[config.mk]
export PLATFORM = ihp-sg13g2
export DESIGN_NAME = mem_lsu_flat
export DESIGN_NICKNAME = d
export VERILOG_FILES = /design/src/rtl/mem_lsu_if.sv /design/src/rtl/mem_lsu.sv /design/src/flat_wrapper.sv
export SDC_FILE = /design/constraint.sdc
export NUM_CORES = 1
export LEC_CHECK = 0
export BUFFER_PORTS_ARGS = -buffer_cell sg13g2_buf_2
export CAP_MARGIN = 5
export CORE_MARGIN = 20
export CORE_UTILIZATION = 46
export CTS_CLUSTER_DIAMETER = 100
export DETAILED_ROUTE_END_ITERATION = 7
export HOLD_SLACK_MARGIN = 0.06
export MAX_ROUTING_LAYER = Metal4
export PLACE_DENSITY = 0.89
export REMOVE_ABC_BUFFERS = 1
export SYNTH_ARGS = -nofsm -noshare
export SYNTH_HDL_FRONTEND = slang
export SYNTH_SLANG_ARGS = --single-unit
[constraint.sdc]
create_clock -name clk_i -period 1.2 [get_ports clk_i]
set_clock_uncertainty 0.05 [all_clocks]
set_input_delay 0.24 -clock clk_i [delete_from_list [all_inputs] [get_ports clk_i]]
set_output_delay 0.24 -clock clk_i [all_outputs]
set_load 0.05 [all_outputs]
[src/rtl/mem_lsu_if.sv]
// Core-side request/response and memory-side port bundle of the load/store unit.
// The slave modport is the LSU view; master is the core + memory environment view.
interface mem_lsu_if #(
  parameter int ADDR_WIDTH = 22
);
  logic                  req_valid_i;
  logic                  req_ready_o;
  logic                  req_we_i;
  logic [2:0]            req_funct3_i;
  logic [31:0]           req_addr_i;
  logic [31:0]           req_wdata_i;
  logic                  rsp_valid_o;
  logic [31:0]           rsp_rdata_o;
  logic                  rsp_err_o;
  logic [ADDR_WIDTH-1:0] mem_addr_o;
  logic                  mem_rstrb_o;
  logic [31:0]           mem_rdata_i;
  logic [3:0]            mem_wmask_o;
  logic [31:0]           mem_wdata_o;

  modport slave (
    input  req_valid_i, req_we_i, req_funct3_i, req_addr_i, req_wdata_i, mem_rdata_i,
    output req_ready_o, rsp_valid_o, rsp_rdata_o, rsp_err_o,
           mem_addr_o, mem_rstrb_o, mem_wmask_o, mem_wdata_o
  );

  modport master (
    output req_valid_i, req_we_i, req_funct3_i, req_addr_i, req_wdata_i, mem_rdata_i,
    input  req_ready_o, rsp_valid_o, rsp_rdata_o, rsp_err_o,
           mem_addr_o, mem_rstrb_o, mem_wmask_o, mem_wdata_o
  );
endinterface

[src/rtl/mem_lsu.sv]
// RV32 load/store initiator: checks a single request, drives the byte-masked memory
// port for one cycle, waits MEM_LATENCY for read data and returns extended load data.
module mem_lsu #(
  parameter int ADDR_WIDTH  = 22,
  parameter int MEM_LATENCY = 1
) (
  input  logic       clk_i,
  input  logic       rst_ni,
  mem_lsu_if.slave   bus
);

  localparam int CNT_W = (MEM_LATENCY > 1) ? $clog2(MEM_LATENCY) : 1;

  typedef enum logic [1:0] {IDLE = 2'd0, ISSUE = 2'd1, WAIT = 2'd2, RESP = 2'd3} state_t;

  state_t                state_q, state_d;
  logic [ADDR_WIDTH-1:0] mem_addr_q, mem_addr_d;
  logic                  mem_rstrb_q, mem_rstrb_d;
  logic [3:0]            mem_wmask_q, mem_wmask_d;
  logic [31:0]           mem_wdata_q, mem_wdata_d;
  logic [2:0]            f3_q, f3_d;
  logic                  we_q, we_d;
  logic [1:0]            off_q, off_d;
  logic [CNT_W-1:0]      cnt_q, cnt_d;
  logic                  rsp_valid_q, rsp_valid_d;
  logic                  rsp_err_q, rsp_err_d;
  logic [31:0]           rsp_rdata_q, rsp_rdata_d;

  function automatic logic req_bad(input logic we, input logic [2:0] f3, input logic [31:0] addr);
    logic bad;
    case (f3)
      3'b000:  bad = 1'b0;
      3'b001:  bad = addr[0];
      3'b010:  bad = (addr[1:0] != 2'b00);
      3'b100:  bad = we;
      3'b101:  bad = we | addr[0];
      default: bad = 1'b1;
    endcase
    return bad | ((addr >> ADDR_WIDTH) != 32'd0);
  endfunction

  function automatic logic [3:0] lane_mask(input logic [1:0] sz, input logic [1:0] off);
    case (sz)
      2'b00:   return 4'b0001 << off;
      2'b01:   return off[1] ? 4'b1100 : 4'b0011;
      default: return 4'b1111;
    endcase
  endfunction

  function automatic logic [31:0] lane_data(input logic [1:0] sz, input logic [31:0] d);
    case (sz)
      2'b00:   return {4{d[7:0]}};
      2'b01:   return {2{d[15:0]}};
      default: return d;
    endcase
  endfunction

  function automatic logic [31:0] load_extend(input logic [2:0] f3, input logic [1:0] off,
                                              input logic [31:0] w);
    logic [7:0]  b;
    logic [15:0] h;
    b = w[{off, 3'b000} +: 8];
    h = off[1] ? w[31:16] : w[15:0];
    case (f3)
      3'b000:  return {{24{b[7]}}, b};
      3'b001:  return {{16{h[15]}}, h};
      3'b100:  return {24'd0, b};
      3'b101:  return {16'd0, h};
      default: return w;
    endcase
  endfunction

  always_comb begin
    state_d     = state_q;
    mem_addr_d  = mem_addr_q;
    mem_rstrb_d = mem_rstrb_q;
    mem_wmask_d = mem_wmask_q;
    mem_wdata_d = mem_wdata_q;
    f3_d        = f3_q;
    we_d        = we_q;
    off_d       = off_q;
    cnt_d       = cnt_q;
    rsp_err_d   = rsp_err_q;
    rsp_rdata_d = rsp_rdata_q;
    case (state_q)
      IDLE: begin
        if (bus.req_valid_i) begin
          if (req_bad(bus.req_we_i, bus.req_funct3_i, bus.req_addr_i)) begin
            state_d     = RESP;
            rsp_err_d   = 1'b1;
            rsp_rdata_d = '0;
          end else begin
            // Memory outputs are loaded here so they are registered during ISSUE.
            state_d    = ISSUE;
            mem_addr_d = bus.req_addr_i[ADDR_WIDTH-1:0];
            f3_d       = bus.req_funct3_i;
            we_d       = bus.req_we_i;
            off_d      = bus.req_addr_i[1:0];
            if (bus.req_we_i) begin
              mem_wmask_d = lane_mask(bus.req_funct3_i[1:0], bus.req_addr_i[1:0]);
              mem_wdata_d = lane_data(bus.req_funct3_i[1:0], bus.req_wdata_i);
            end else begin
              mem_rstrb_d = 1'b1;
            end
          end
        end
      end
      ISSUE: begin
        mem_rstrb_d = 1'b0;
        mem_wmask_d = 4'b0000;
        if (we_q) begin
          state_d     = RESP;
          rsp_err_d   = 1'b0;
          rsp_rdata_d = '0;
        end else begin
          state_d = WAIT;
          cnt_d   = CNT_W'(MEM_LATENCY - 1);
        end
      end
      WAIT: begin
        if (cnt_q == '0) begin
          state_d     = RESP;
          rsp_err_d   = 1'b0;
          rsp_rdata_d = load_extend(f3_q, off_q, bus.mem_rdata_i);
        end else begin
          cnt_d = cnt_q - 1'b1;
        end
      end
      default: state_d = IDLE;
    endcase
    rsp_valid_d = (state_d == RESP);
  end

  always_ff @(posedge clk_i or negedge rst_ni) begin
    if (!rst_ni) begin
      state_q     <= IDLE;
      mem_addr_q  <= '0;
      mem_rstrb_q <= 1'b0;
      mem_wmask_q <= '0;
      mem_wdata_q <= '0;
      f3_q        <= '0;
      we_q        <= 1'b0;
      off_q       <= '0;
      cnt_q       <= '0;
      rsp_valid_q <= 1'b0;
      rsp_err_q   <= 1'b0;
      rsp_rdata_q <= '0;
    end else begin
      state_q     <= state_d;
      mem_addr_q  <= mem_addr_d;
      mem_rstrb_q <= mem_rstrb_d;
      mem_wmask_q <= mem_wmask_d;
      mem_wdata_q <= mem_wdata_d;
      f3_q        <= f3_d;
      we_q        <= we_d;
      off_q       <= off_d;
      cnt_q       <= cnt_d;
      rsp_valid_q <= rsp_valid_d;
      rsp_err_q   <= rsp_err_d;
      rsp_rdata_q <= rsp_rdata_d;
    end
  end

  assign bus.req_ready_o = (state_q == IDLE);
  assign bus.rsp_valid_o = rsp_valid_q;
  assign bus.rsp_err_o   = rsp_err_q;
  assign bus.rsp_rdata_o = rsp_rdata_q;
  assign bus.mem_addr_o  = mem_addr_q;
  assign bus.mem_rstrb_o = mem_rstrb_q;
  assign bus.mem_wmask_o = mem_wmask_q;
  assign bus.mem_wdata_o = mem_wdata_q;

endmodule
[src/flat_wrapper.sv]
// flat-port wrapper written by rule: the top's interface ports become plain ports
module mem_lsu_flat 
#(
  parameter int ADDR_WIDTH  = 22,
  parameter int MEM_LATENCY = 1
)
  (clk_i, rst_ni, bus_req_valid_i, bus_req_we_i, bus_req_funct3_i, bus_req_addr_i, bus_req_wdata_i, bus_mem_rdata_i, bus_req_ready_o, bus_rsp_valid_o, bus_rsp_rdata_o, bus_rsp_err_o, bus_mem_addr_o, bus_mem_rstrb_o, bus_mem_wmask_o, bus_mem_wdata_o);
  mem_lsu_if #(.ADDR_WIDTH(ADDR_WIDTH)) bus_i ();
  input  logic clk_i;
  input  logic rst_ni;
  input wire logic [$bits(bus_i.req_valid_i)-1:0] bus_req_valid_i;
  input wire logic [$bits(bus_i.req_we_i)-1:0] bus_req_we_i;
  input wire logic [$bits(bus_i.req_funct3_i)-1:0] bus_req_funct3_i;
  input wire logic [$bits(bus_i.req_addr_i)-1:0] bus_req_addr_i;
  input wire logic [$bits(bus_i.req_wdata_i)-1:0] bus_req_wdata_i;
  input wire logic [$bits(bus_i.mem_rdata_i)-1:0] bus_mem_rdata_i;
  output wire logic [$bits(bus_i.req_ready_o)-1:0] bus_req_ready_o;
  output wire logic [$bits(bus_i.rsp_valid_o)-1:0] bus_rsp_valid_o;
  output wire logic [$bits(bus_i.rsp_rdata_o)-1:0] bus_rsp_rdata_o;
  output wire logic [$bits(bus_i.rsp_err_o)-1:0] bus_rsp_err_o;
  output wire logic [$bits(bus_i.mem_addr_o)-1:0] bus_mem_addr_o;
  output wire logic [$bits(bus_i.mem_rstrb_o)-1:0] bus_mem_rstrb_o;
  output wire logic [$bits(bus_i.mem_wmask_o)-1:0] bus_mem_wmask_o;
  output wire logic [$bits(bus_i.mem_wdata_o)-1:0] bus_mem_wdata_o;
  assign bus_i.req_valid_i = bus_req_valid_i;
  assign bus_i.req_we_i = bus_req_we_i;
  assign bus_i.req_funct3_i = bus_req_funct3_i;
  assign bus_i.req_addr_i = bus_req_addr_i;
  assign bus_i.req_wdata_i = bus_req_wdata_i;
  assign bus_i.mem_rdata_i = bus_mem_rdata_i;
  assign bus_req_ready_o = bus_i.req_ready_o;
  assign bus_rsp_valid_o = bus_i.rsp_valid_o;
  assign bus_rsp_rdata_o = bus_i.rsp_rdata_o;
  assign bus_rsp_err_o = bus_i.rsp_err_o;
  assign bus_mem_addr_o = bus_i.mem_addr_o;
  assign bus_mem_rstrb_o = bus_i.mem_rstrb_o;
  assign bus_mem_wmask_o = bus_i.mem_wmask_o;
  assign bus_mem_wdata_o = bus_i.mem_wdata_o;
  mem_lsu #(.ADDR_WIDTH(ADDR_WIDTH), .MEM_LATENCY(MEM_LATENCY)) u_core (.clk_i(clk_i), .rst_ni(rst_ni), .bus(bus_i));
endmodule
Yosys cells after proc, flatten, opt, wreduce, memory -nomap -nowiden
Cells that the tools add are included.

Add/subtract/negate cells: 1. Multiply operators: 0. Div/mod/pow operators: 0. Order comparisons: 0. Equal/unequal tests: 19. Shift operators: 2. Multiplexer cells: 34. Bitwise logic cells: 3. Reduce and logical (&&, ||, !) cells: 15.

Operator list (number): two-way mux 32 bit (4); case mux 32 bit (4 select lines) (1); case mux 32 bit (3 select lines) (1); case mux 32 bit (2 select lines) (1); nonzero test 32 bit (1); variable part select 32 x 6 -> 8 bit (1); two-way mux 16 bit (1); two-way mux 4 bit (4); case mux 4 bit (2 select lines) (2); == test 3 bit (second input constant) (4); two-way mux 1 bit (12); != test 2 bit (second input constant) (6); AND reduction 4 bit (3); == test 3 x 1 -> 1 bit (second input constant) (2); logical NOT 3 bit (2); two-way mux 2 bit (3); case mux 2 bit (3 select lines) (1); nonzero test 2 bit (3); case mux 1 bit (5 select lines) (1); AND reduction 5 bit (1); == test 2 x 1 -> 1 bit (second input constant) (2); == test 2 bit (second input constant) (2); logical NOT 2 bit (2); != test 2 x 1 -> 1 bit (second input constant) (2); other kinds (10) (12).

Register bits after elaboration: 102. Latch bits: 0. RAM bits: 0. ROM bits: 0. Bits of input ports: 103. Output and inout port bits: 94. Word-level logic and storage cells: 86. Memories: 0.

Logic depth before layout (Yosys ltp)
Gate-level depths: netlist of run 1.

Depth after elaboration: 9. Mapped depth: 8.

Least setup slack after synthesis of run 1
No wires, ideal clock.

Path type: input-to-reg. From: in bus_req_addr_i[29]. To: reg u_core.mem_addr_q[0] (netlist: u_core.bus.mem_addr_o[0]). Setup time: 124 ps. Data arrival time: 1089 ps. Data required time: 1026 ps. Slack: -63 ps. Stages: 6. Buffers on the path: 2. Cell sequence: nor4_2 and3_2 and4_1 buf_8 buf_8 mux2_1.

Longest elaborated chain between the ends: 4.

RTL lines: start: declaration (RTL line flat_wrapper.sv:14) `input wire logic [$bits(bus_i.req_addr_i)-1:0] bus_req_addr_i;`; nonzero test 32 bit (RTL line mem_lsu.sv:39) `return bad | ((addr >> ADDR_WIDTH) != 32'd0);`; bitwise OR 1 bit (RTL line mem_lsu.sv:39); NOT 1 bit (no line); AND reduction 3 bit (no line); end signal: assignment (RTL line mem_lsu.sv:150) `mem_addr_q <= mem_addr_d;`; end: declaration (RTL line mem_lsu.sv:17) `logic [ADDR_WIDTH-1:0] mem_addr_q, mem_addr_d;`.

Every way passes these cells. A chain may end at the register's enable or synchronous reset.

Worst setup path after layout of run 1
From: reg u_core.state_q[0]. To: reg u_core.mem_wdata_q[9] (netlist: u_core.bus.mem_wdata_o[9]).

Longest elaborated chain between the ends: 2.

RTL lines: start: declaration (RTL line mem_lsu.sv:16) `state_t state_q, state_d;`; start signal: assignment (RTL line mem_lsu.sv:149) `state_q <= state_d;`; logical NOT 2 bit (RTL line mem_lsu.sv:85) `case (state_q)`; AND reduction 4 bit (no line); end signal: assignment (RTL line mem_lsu.sv:153) `mem_wdata_q <= mem_wdata_d;`; end: declaration (RTL line mem_lsu.sv:20) `logic [31:0] mem_wdata_q, mem_wdata_d;`.

Every way passes these cells.

==> metrics, run 1 <==
Final setup viols=0; Worst Tran Pin Value=between 0.2 and 0.25 ns; Worst Path Required=~1.4 ns; Initial Util=0.480; commonest non-fill, non-tap cell in the layout=buf_2; fmax=roughly 870 MHz; TritonCTS Sinks=99; pre-CTS setup slack=-0.230 ns; flops & latches, synth=99; post-route ant nets=0; TritonCTS clock tree=built; worst hold slack=~0.078 ns; Tcrit/Tclk final=0.960; Die Ht=178 um; Placement Rows=35; Residual DRC=0; detailed router's first-iteration violation count=about 270; Power, Total=10.3 mW; Simple-Gate Fraction of Synth Area=0.192; DP HPWL=approximately 19000 um; Post-Synthesis Cells=roughly 500; fin nets=just over 900; Final min period=about 1.2 ns; violated checks=max-fanout violations; post-synthesis compound-gate area fraction=0.137; most frequent cells in the layout=212 x buf_2, 96 x dfrbpq_1, 84 x nand2_1; Die Area=roughly 0.032 mm2; switching power=between 2 and 3 mW; Filler cells=842; I/O Buffers=approximately 200; largest family of logic cells by synthesized area=simple AND/OR/NAND/NOR gates; internal power=about 7.4 mW; post-synth top area share=0.554; clock latency on the worst-skew pair=0.33 ns; tap cells=0; grt ovf=0; Top Ports=between 150 and 200; Num CTS Buffers=17; All-Layer GR Usage=0.133; Slew HR=0.910; crit path kind=reg -> reg; vias in the first global route=4867; routed wire length=roughly 23000 um; max-slew violation count=0; Final Cell Area=0.0122 mm2; # diodes=0; crit start category=flip-flop; Clock power frac=0.181; Synth-to-Final Area Change=39.5%; clk buf depth=2; leading area contributor after synthesis=dfrbpq_1; share of layout cells above drive strength 1=0.320; drt pass-1 iters=5; switch share=0.286; library cells used by synthesis=27; final worst setup slack=around 0.048 ns; xor/xnor share of the synthesized area=0; dpl cells=~750; routed vias=4779; Tightest Hold Check Type=in -> reg; ranking of synthesized cells by area=dfrbpq_1 55%, nand2_1 7.1%, mux2_1 6.4%, o21ai_1 5.4%, a21oi_1 5.2%; max-fanout violation count=1; Final GP Congestion=about 0.77; routed vias/inst=between 5 and 6; post-DR wirelength/cell=about 28 um; Logic pwr share=0.283; H-tree Lvls=4; initial antenna violation count=0; status=finished, violations left; total leakage power=between 400 and 500 nW; Core Footprint=0.0182 mm2; Syn Area/Cell=approximately 18 um2; Max-Cap Viols=0; clock transition at the registers of the reported paths=~0.04 ns; Sequential Power Share=0.536; die width=about 180 um; VDD IR max=~18 mV; final hold vios=0; register area share after synthesis=0.554; Placed Area=around 0.011 mm2; yosys warns=1; CP arrival=~1.3 ns; Crit Path Max Fanout=7; CP endpoint kind=flip-flop; global-route wire length before repair=~34000 um; largest net degree at the start of global routing=17; Non-Filler Instances=821; Post-Syn Area=~0.009 mm2; Root Driver=buf_4; mux contribution to synthesized area=0.0643; PwrDens=between 800 and 900 mW/mm2
==> critical path, cell delays in order, from the launching register on <==
cell	delay, ns
dfrbpq_2	0.21
nor2_2	0.09
buf_1	0.10
nand4_1	0.14
buf_4	0.14
buf_4	0.10
buf_8	0.08
o21ai_1	0.10
==> through the flow <==
| step | setup TNS (ns) | util |
|---|---|---|
| global placement | -11.94 | 0.606 |
| detailed placement | -16.19 | 0.607 |
| global route | -0.127 | 0.670 |
| floorplan | -86.56 | - |
| CTS | 0 | 0.658 |
| finish | 0 | 0.670 |
==> layout make-up <==
cell class | count | area [um2] | share of cell area
clock buffer | 17 | 392 | 0.0321
clock inverter | 13 | 70.8 | 0.00579
multi-input combinational | 357 | 3450 | 0.283
timing repair buffer | 328 | 3400 | 0.279
sequential | 99 | 4860 | 0.398
inverter | 7 | 38.1 | 0.00312
==> power by group through the flow <==
stage	sequential [mW]	combinational, mW	clock [mW]
floorplan	6.45	0.648	0
global placement	5.55	2.69	0
detailed placement	5.57	2.77	0
CTS	5.52	2.83	1.90
global route	5.57	3.10	2.01
finish	5.53	2.92	1.86
==> state kept, by name (all words and copies together) (netlist names) <==
signal / count
u_core.f3_q: 3
u_core.bus.mem_rstrb_o: 1
u_core.we_q: 1
u_core.bus.rsp_rdata_o: 32
u_core.bus.mem_addr_o: 22
u_core.bus.rsp_err_o: 1
u_core.bus.mem_wdata_o: 32
u_core.state_q: 2
u_core.bus.rsp_valid_o: 1
u_core.bus.mem_wmask_o: 4
==> kinds of logic (layout without fill, tap and decap cells) <==
family	after synthesis	in the layout
buf+inv	41	365
compound gates	125	125
simple gates	201	201
flops	99	99
mux	31	31
==> synth_stat cells (all sizes together) <==
library cell	n
nor3	1
a221oi	1
o21ai	52
buf	34
nor2b	27
and4	1
inv	7
mux2	31
nor4	4
nand2	86
and3	1
or4	2
a21oi	51
a22oi	10
dfrbpq	99
nor2	22
nand3	30
nand4	3
and2	2
a21o	11
nand2b	22
==> per-layer routing <==
layer | track usage | wire length, um
Metal2 | 0.240 | 11900
Metal3 | 0.152 | 10500
Metal4 | 0 | 763
Metal5 | - | 0
==> repair_timing <==
item / CTS / global route
setup buffers: 0 / 4
hold buffers: 29 / 9
endpoints found under the setup margin: 0 / 41
endpoints found under the hold margin: 29 / 9
resized for setup: 0 / 10
==> worst paths after layout <==
| check | slack, ns | cells after the start | from | end |
|---|---|---|---|---|
| worst min-delay path | 0.08 | 3 | bus_mem_rdata_i[20] | u_core.bus.rsp_rdata_o[4] |
| worst min register to register | 0.24 | 2 | u_core.bus.mem_wdata_o[31] | u_core.bus.mem_wdata_o[31] |
| max in group asynchronous | 0.63 | 3 | rst_ni | u_core.bus.rsp_rdata_o[9] |
| min in group asynchronous | 0.18 | 2 | rst_ni | u_core.bus.rsp_rdata_o[15] |
| worst max-delay path | 0.05 | 7 | u_core.state_q[0] | u_core.bus.mem_wdata_o[9] |
| worst max register to register | 0.05 | 7 | u_core.state_q[0] | u_core.bus.mem_wdata_o[9] |
(Power assumes the default switching activity.)
==> run 2, diff against run 1 <==
--- a/config.mk
+++ b/config.mk
@@ -5,7 +5,7 @@
 export SDC_FILE = /design/constraint.sdc
 export NUM_CORES = 1
 export LEC_CHECK = 0
-export BUFFER_PORTS_ARGS = -buffer_cell sg13g2_buf_2
+export BUFFER_PORTS_ARGS = -buffer_cell sg13g2_buf_4
 export CAP_MARGIN = 5
 export CORE_MARGIN = 20
 export CORE_UTILIZATION = 46
==> run 2 against run 1 <==
Compared with the run above: the flow still finishes with violations (max-fanout violations); worst hold slack about the same; global-route usage is 0.80 points higher; non-clock buffer count rose by 13; die area is the same; clock power is essentially flat; register-to-register slack is essentially flat; first-iteration DRC count up 6.3%; routed wire length is 4.6% higher; clock-buffer cell count did not move; sequential share of layout area shrank 3.6 points; critical endpoint is now u_core.bus.rsp_rdata_o[27]; largest power group unchanged.
==> metrics, run 2 (synthesis results as in run 1) <==
Final Cell Area=about 0.013 mm2; Placement Rows=35; Metal2 Wirelength=between 10000 and 15000 um; largest net degree at the start of global routing=17; final core utilization=0.737; routed vias=approximately 4.7k; Metal3 WL=roughly 11000 um; Die Ht=between 150 and 200 um; routed vias/inst=approximately 5.7; Worst Tran Pin Value=around 0.23 ns; crit-path max cell delay=between 0.3 and 0.4 ns; max-slew violation count=0; post-DR wirelength/cell=29.0 um; Initial Util=0.480; Final setup viols=0; pre-CTS setup slack=-0.230 ns; slowest CP cell=dlygate4sd3_1; DP HPWL=slightly below 20000 um; Num CTS Buffers=17; tap cells=0; grt ovf=0; status=finished, violations left; Non-Filler Instances=~830; global-route wire length before repair=about 36000 um; die width=~180 um; Post-Route Setup TNS=0 ns; PwrDens=between 700 and 800 mW/mm2; clock transition at the registers of the reported paths=0.04 ns; drt pass-1 iters=4; vias in the first global route=between 4k and 5k; Residual DRC=0; max-fanout violation count=1; post-route ant nets=0; fin nets=a little over 900; VDD IR max=11.9 mV; All-Layer GR Usage=0.141; Final min period=1.15 ns; Die Area=~0.032 mm2; share of layout cells above drive strength 1=0.319; clk buf depth=2; crit path kind=in -> reg; total leakage power=about 440 nW; final worst setup slack=between 0.04 and 0.05 ns; CP endpoint kind=flip-flop; most frequent cells in the layout=206 x buf_4, 97 x dfrbpq_1, 83 x nand2_1; Max-Cap Viols=0; Core Footprint=about 0.018 mm2; final hold vios=0; Metal4 routed WL=~630 um; Worst Path Required=roughly 1.4 ns; crit-path cells=dlygate4sd3_1, buf_4, a21oi_1, o21ai_1, nand2_2, buf_1, nand3_1; Final GP Congestion=0.763; Placed Area=0.0122 mm2; detailed router's first-iteration violation count=288; Slew HR=0.907; Tightest Hold Check Type=in -> reg; TritonCTS clock tree=built; Power, Total=approximately 11 mW; dpl cells=approximately 760; clock latency on the worst-skew pair=approximately 0.33 ns; Root Driver=buf_4; H-tree Lvls=4; commonest non-fill, non-tap cell in the layout=buf_4; CP arrival=1.31 ns; crit start category=primary input; violated checks=max-fanout violations; I/O Buffers=196; # diodes=0; fmax=866 MHz; Synth-to-Final Area Change=53.5%; Crit Path Max Fanout=6; Tcrit/Tclk final=0.962; Top Ports=197; initial antenna violation count=0; TritonCTS Sinks=99; routed wire length=24200 um; worst hold slack=a little under 0.08 ns
run 2: cell types whose count changed in the layout (fill, tap and decap cells not counted), sizes merged:
cell	change
buf	+6
dlygate4sd3	+7
run 2: where the power goes:
| part | switching (mW) | total (mW) | internal [mW] |
|---|---|---|---|
| logic | 1.90 | 3.24 | 1.35 |
| clock network | 0.845 | 1.88 | 1.04 |
| registers | 0.250 | 5.54 | 5.29 |
run 2: final timing paths:
kind | start | to | slack, ns | cells past startpoint
worst min-delay path | bus_req_wdata_i[19] | u_core.bus.mem_wdata_o[19] | 0.08 | 3
min in group asynchronous | rst_ni | u_core.f3_q[2] | 0.17 | 2
worst max-delay path | bus_mem_rdata_i[31] | u_core.bus.rsp_rdata_o[27] | 0.05 | 7
worst max register to register | u_core.state_q[0] | u_core.bus.mem_addr_o[12] | 0.05 | 6
worst min register to register | u_core.bus.mem_wdata_o[27] | u_core.bus.mem_wdata_o[27] | 0.24 | 2
max in group asynchronous | rst_ni | u_core.we_q | 0.60 | 3
run 2: repair_timing:
| item | 4_1_cts | 5_1_grt |
|---|---|---|
| hold endpoints to repair | 44 | 4 |
| resized for setup | 4 | 8 |
| pin swaps | 0 | 2 |
| endpoints found under the setup margin | 1 | 36 |
| hold buffers | 41 | 4 |
| setup buffers | 0 | 3 |
run 2: cell type report:
class	instances	area, um2
inverters	7	38.1
flip-flops and latches	99	4850
clock buffers	17	392
clock inverters	13	70.8
multi-input cells	357	3460
repair buffers	341	4620
fillers	766	4790
run 2: per-layer routing:
layer / part of all wire / track usage
Metal5: 0 / -
Metal4: 0.026 / 0.00202
Metal3: 0.45 / 0.158
Metal2: 0.53 / 0.256
run 2: worst max-delay path, delay by kind of cell:
family | cells | cell delay [ns]
buffers and inverters | 3 | 0.62
and+or+nand+nor | 2 | 0.20
AOI/OAI and AO/OA | 2 | 0.26
==> run 3, diff against run 2 <==
--- a/config.mk
+++ b/config.mk
@@ -5,10 +5,11 @@
 export SDC_FILE = /design/constraint.sdc
 export NUM_CORES = 1
 export LEC_CHECK = 0
+export ABC_AREA = 1
 export BUFFER_PORTS_ARGS = -buffer_cell sg13g2_buf_4
 export CAP_MARGIN = 5
 export CORE_MARGIN = 20
-export CORE_UTILIZATION = 46
+export CORE_UTILIZATION = 47
 export CTS_CLUSTER_DIAMETER = 100
 export DETAILED_ROUTE_END_ITERATION = 7
 export HOLD_SLACK_MARGIN = 0.06
==> run 3 against run 2 <==
Compared with the run above: the run ends with max-fanout violations, negative setup slack unresolved; worst hold slack improved by 0.0021 ns; sequential power up 1%; maximum frequency shrank 9.8%.
==> metrics, run 3 <==
status=finished, violations left; violated checks=max-fanout violations, negative setup slack; Simple-Gate Fraction of Synth Area=0.299; Worst Path Required=between 1 and 1.5 ns; # diodes=0; grt ovf=0; crit path launch=bus_req_addr_i[22]; Slew HR=0.915; TritonCTS Sinks=99; H-tree Lvls=4; Die Ht=around 180 um; routed vias=5428; tap cells=0; CP delay by family, top=simple AND/OR/NAND/NOR gates; xor/xnor share of the synthesized area=0; most frequent cells in the layout=241 x nand2_1, 212 x buf_4, 95 x dfrbpq_1; post-DR wirelength/cell=27.1 um; Crit Path Max Fanout=7; CP endpoint kind=flip-flop; routed wire length=about 26000 um; Top Ports=approximately 200; VDD IR max=approximately 15 mV; All-Layer GR Usage=0.141; vias in the first global route=roughly 5.5k; Placement Rows=36; Worst path depth=11; final core utilization=0.730; Residual DRC=0; mux contribution to synthesized area=0.0285; post-synthesis compound-gate area fraction=0.0755; detailed router's first-iteration violation count=~340; Synth-to-Final Area Change=48.0%; post-synth top area share=0.508; PwrDens=around 860 mW/mm2; commonest non-fill, non-tap cell in the layout=nand2_1; Worst Tran Pin Value=around 0.21 ns; Final min period=between 1 and 1.5 ns; Min-Delay Path Depth=3; largest net degree at the start of global routing=17; library cells used by synthesis=25; Filler cells=approximately 830; dominant cell by count in the synthesized netlist=nand2_1; register area share after synthesis=0.508; post-route ant nets=0; routed vias/inst=roughly 5.6; Root Driver=buf_8; total leakage power=around 460 nW; fin nets=~1.1k; max-fanout violation count=1; crit-path cells=buf_4, nor2_1, nand2_1, nor2b_2, nand2_1, nor3_2, nand3_1, buf_4, buf_4, nand2_1, nand2_1; crit path buf inv count=3; ranking of synthesized cells by area=dfrbpq_1 51%, nand2_1 18%, o21ai_1 5.1%, nand4_1 4.2%, inv_1 3.4%; drt pass-1 iters=4; Core Footprint=a little under 0.02 mm2; final worst setup slack=-0.0801 ns; storage element area=0.00486 mm2; die width=182 um; Max-Cap Viols=0; synth cell count leaders=243 x nand2_1, 99 x dfrbpq_1, 59 x inv_1, 54 x o21ai_1, 37 x nand4_1; fmax=roughly 780 MHz; yosys warns=1; multi-input logic area=about 0.0039 mm2; slowest CP cell=nor3_2; max-slew violation count=0; flops & latches, synth=99; Final GP Congestion=0.772; Die Area=0.0333 mm2; crit path kind=in -> reg; clock latency on the worst-skew pair=~0.3 ns; TritonCTS clock tree=built; worst r2r src=u_core.state_q[0]; clk buf depth=2; CP arrival=around 1.4 ns; Post-Route Setup TNS=-0.0806 ns; global-route wire length before repair=~38000 um; reg2reg path depth=8; clock transition at the registers of the reported paths=about 0.030 ns; Final setup viols=2; Num CTS Buffers=17; largest family of logic cells by synthesized area=simple AND/OR/NAND/NOR gates; CP most frequent cell=nand2_1; initial antenna violation count=0; final hold vios=0; Tightest Hold Check Type=in -> reg; DP HPWL=20200 um; Post-Syn Area=around 0.0095 mm2; Tcrit/Tclk final=1.07; leading area contributor after synthesis=dfrbpq_1; ys flop type=dfrbpq_1; Syn Area/Cell=between 10 and 15 um2; I/O Buffers=196; share of layout cells above drive strength 1=0.288; Post-Synthesis Cells=649; Initial Util=0.493; pre-CTS setup slack=-0.271 ns; crit-path max cell delay=0.19 ns; Hold Startpoint=bus_req_addr_i[13]; crit start category=primary input
==> run 3: cell type report <==
| type | count | share of cell area |
|---|---|---|
| repair buffers | 328 | 0.299 |
| clock buffers | 17 | 0.0531 |
| inverters | 61 | 0.0249 |
| flip-flops and latches | 99 | 0.344 |
| multi-input cells | 447 | 0.274 |
| clock inverters | 13 | 0.00501 |
==> run 3: through the flow <==
step           hold slack [ns]  area, um2  power (mW)  std cells
3_5_place_dp             0.230      12900        8.97        914
2_1_floorplan            0.217       9040        7.34        607
6_report                0.0799      14100        12.1        965
3_3_place_gp             0.226      12900        8.90        914
5_1_grt                 0.0678      14100        12.6        965
4_1_cts                 0.0619      13900        12.1        958
==> run 3: layer usage <==
metal	wire length, um	GRT usage	vias to the layer above
Metal2	13000	0.244	2423
Metal5	0	-	-
Metal1	-	-	2802
Metal3	11900	0.165	203
Metal4	1250	0.00552	0
==> run 3: worst paths after layout <==
| kind | to | slack (ns) |
|---|---|---|
| worst max-delay path | u_core.bus.mem_wdata_o[21] | -0.08 |
| worst min-delay path | u_core.bus.mem_addr_o[13] | 0.08 |
| worst max register to register | u_core.bus.mem_wdata_o[21] | -0.05 |
| worst min register to register | u_core.bus.rsp_rdata_o[23] | 0.24 |
| max in group asynchronous | u_core.bus.mem_wdata_o[4] | 0.56 |
| min in group asynchronous | u_core.bus.mem_wdata_o[3] | 0.11 |
==> run 3: repair_timing <==
item	CTS	global route
setup buffers	1	5
hold buffers	13	2
setup endpoints to repair	41	93
pin swaps	1	2
gates cloned	0	0
hold endpoints to repair	13	2
resized for setup	6	25
==> run 3: kinds of logic after synthesis <==
| logic type | count (synthesis) |
|---|---|
| AOI/OAI and AO/OA | 77 |
| buffers and inverters | 103 |
| DFF | 99 |
| muxes | 15 |
| and+or+nand+nor | 355 |
==> run 3: where the power goes <==
group | internal (mW) | total [mW] | switching (mW)
combinational | 1.38 | 3.46 | 2.07
clock | 2.03 | 3.07 | 1.04
sequential | 5.36 | 5.62 | 0.255
==> run 3: worst reg2reg max path: cells and delay by family (launching register included) <==
kind                   cells  stage delay [ns]
and+or+nand+nor            5             0.59
buffers and inverters      3             0.28
DFF                        1             0.20
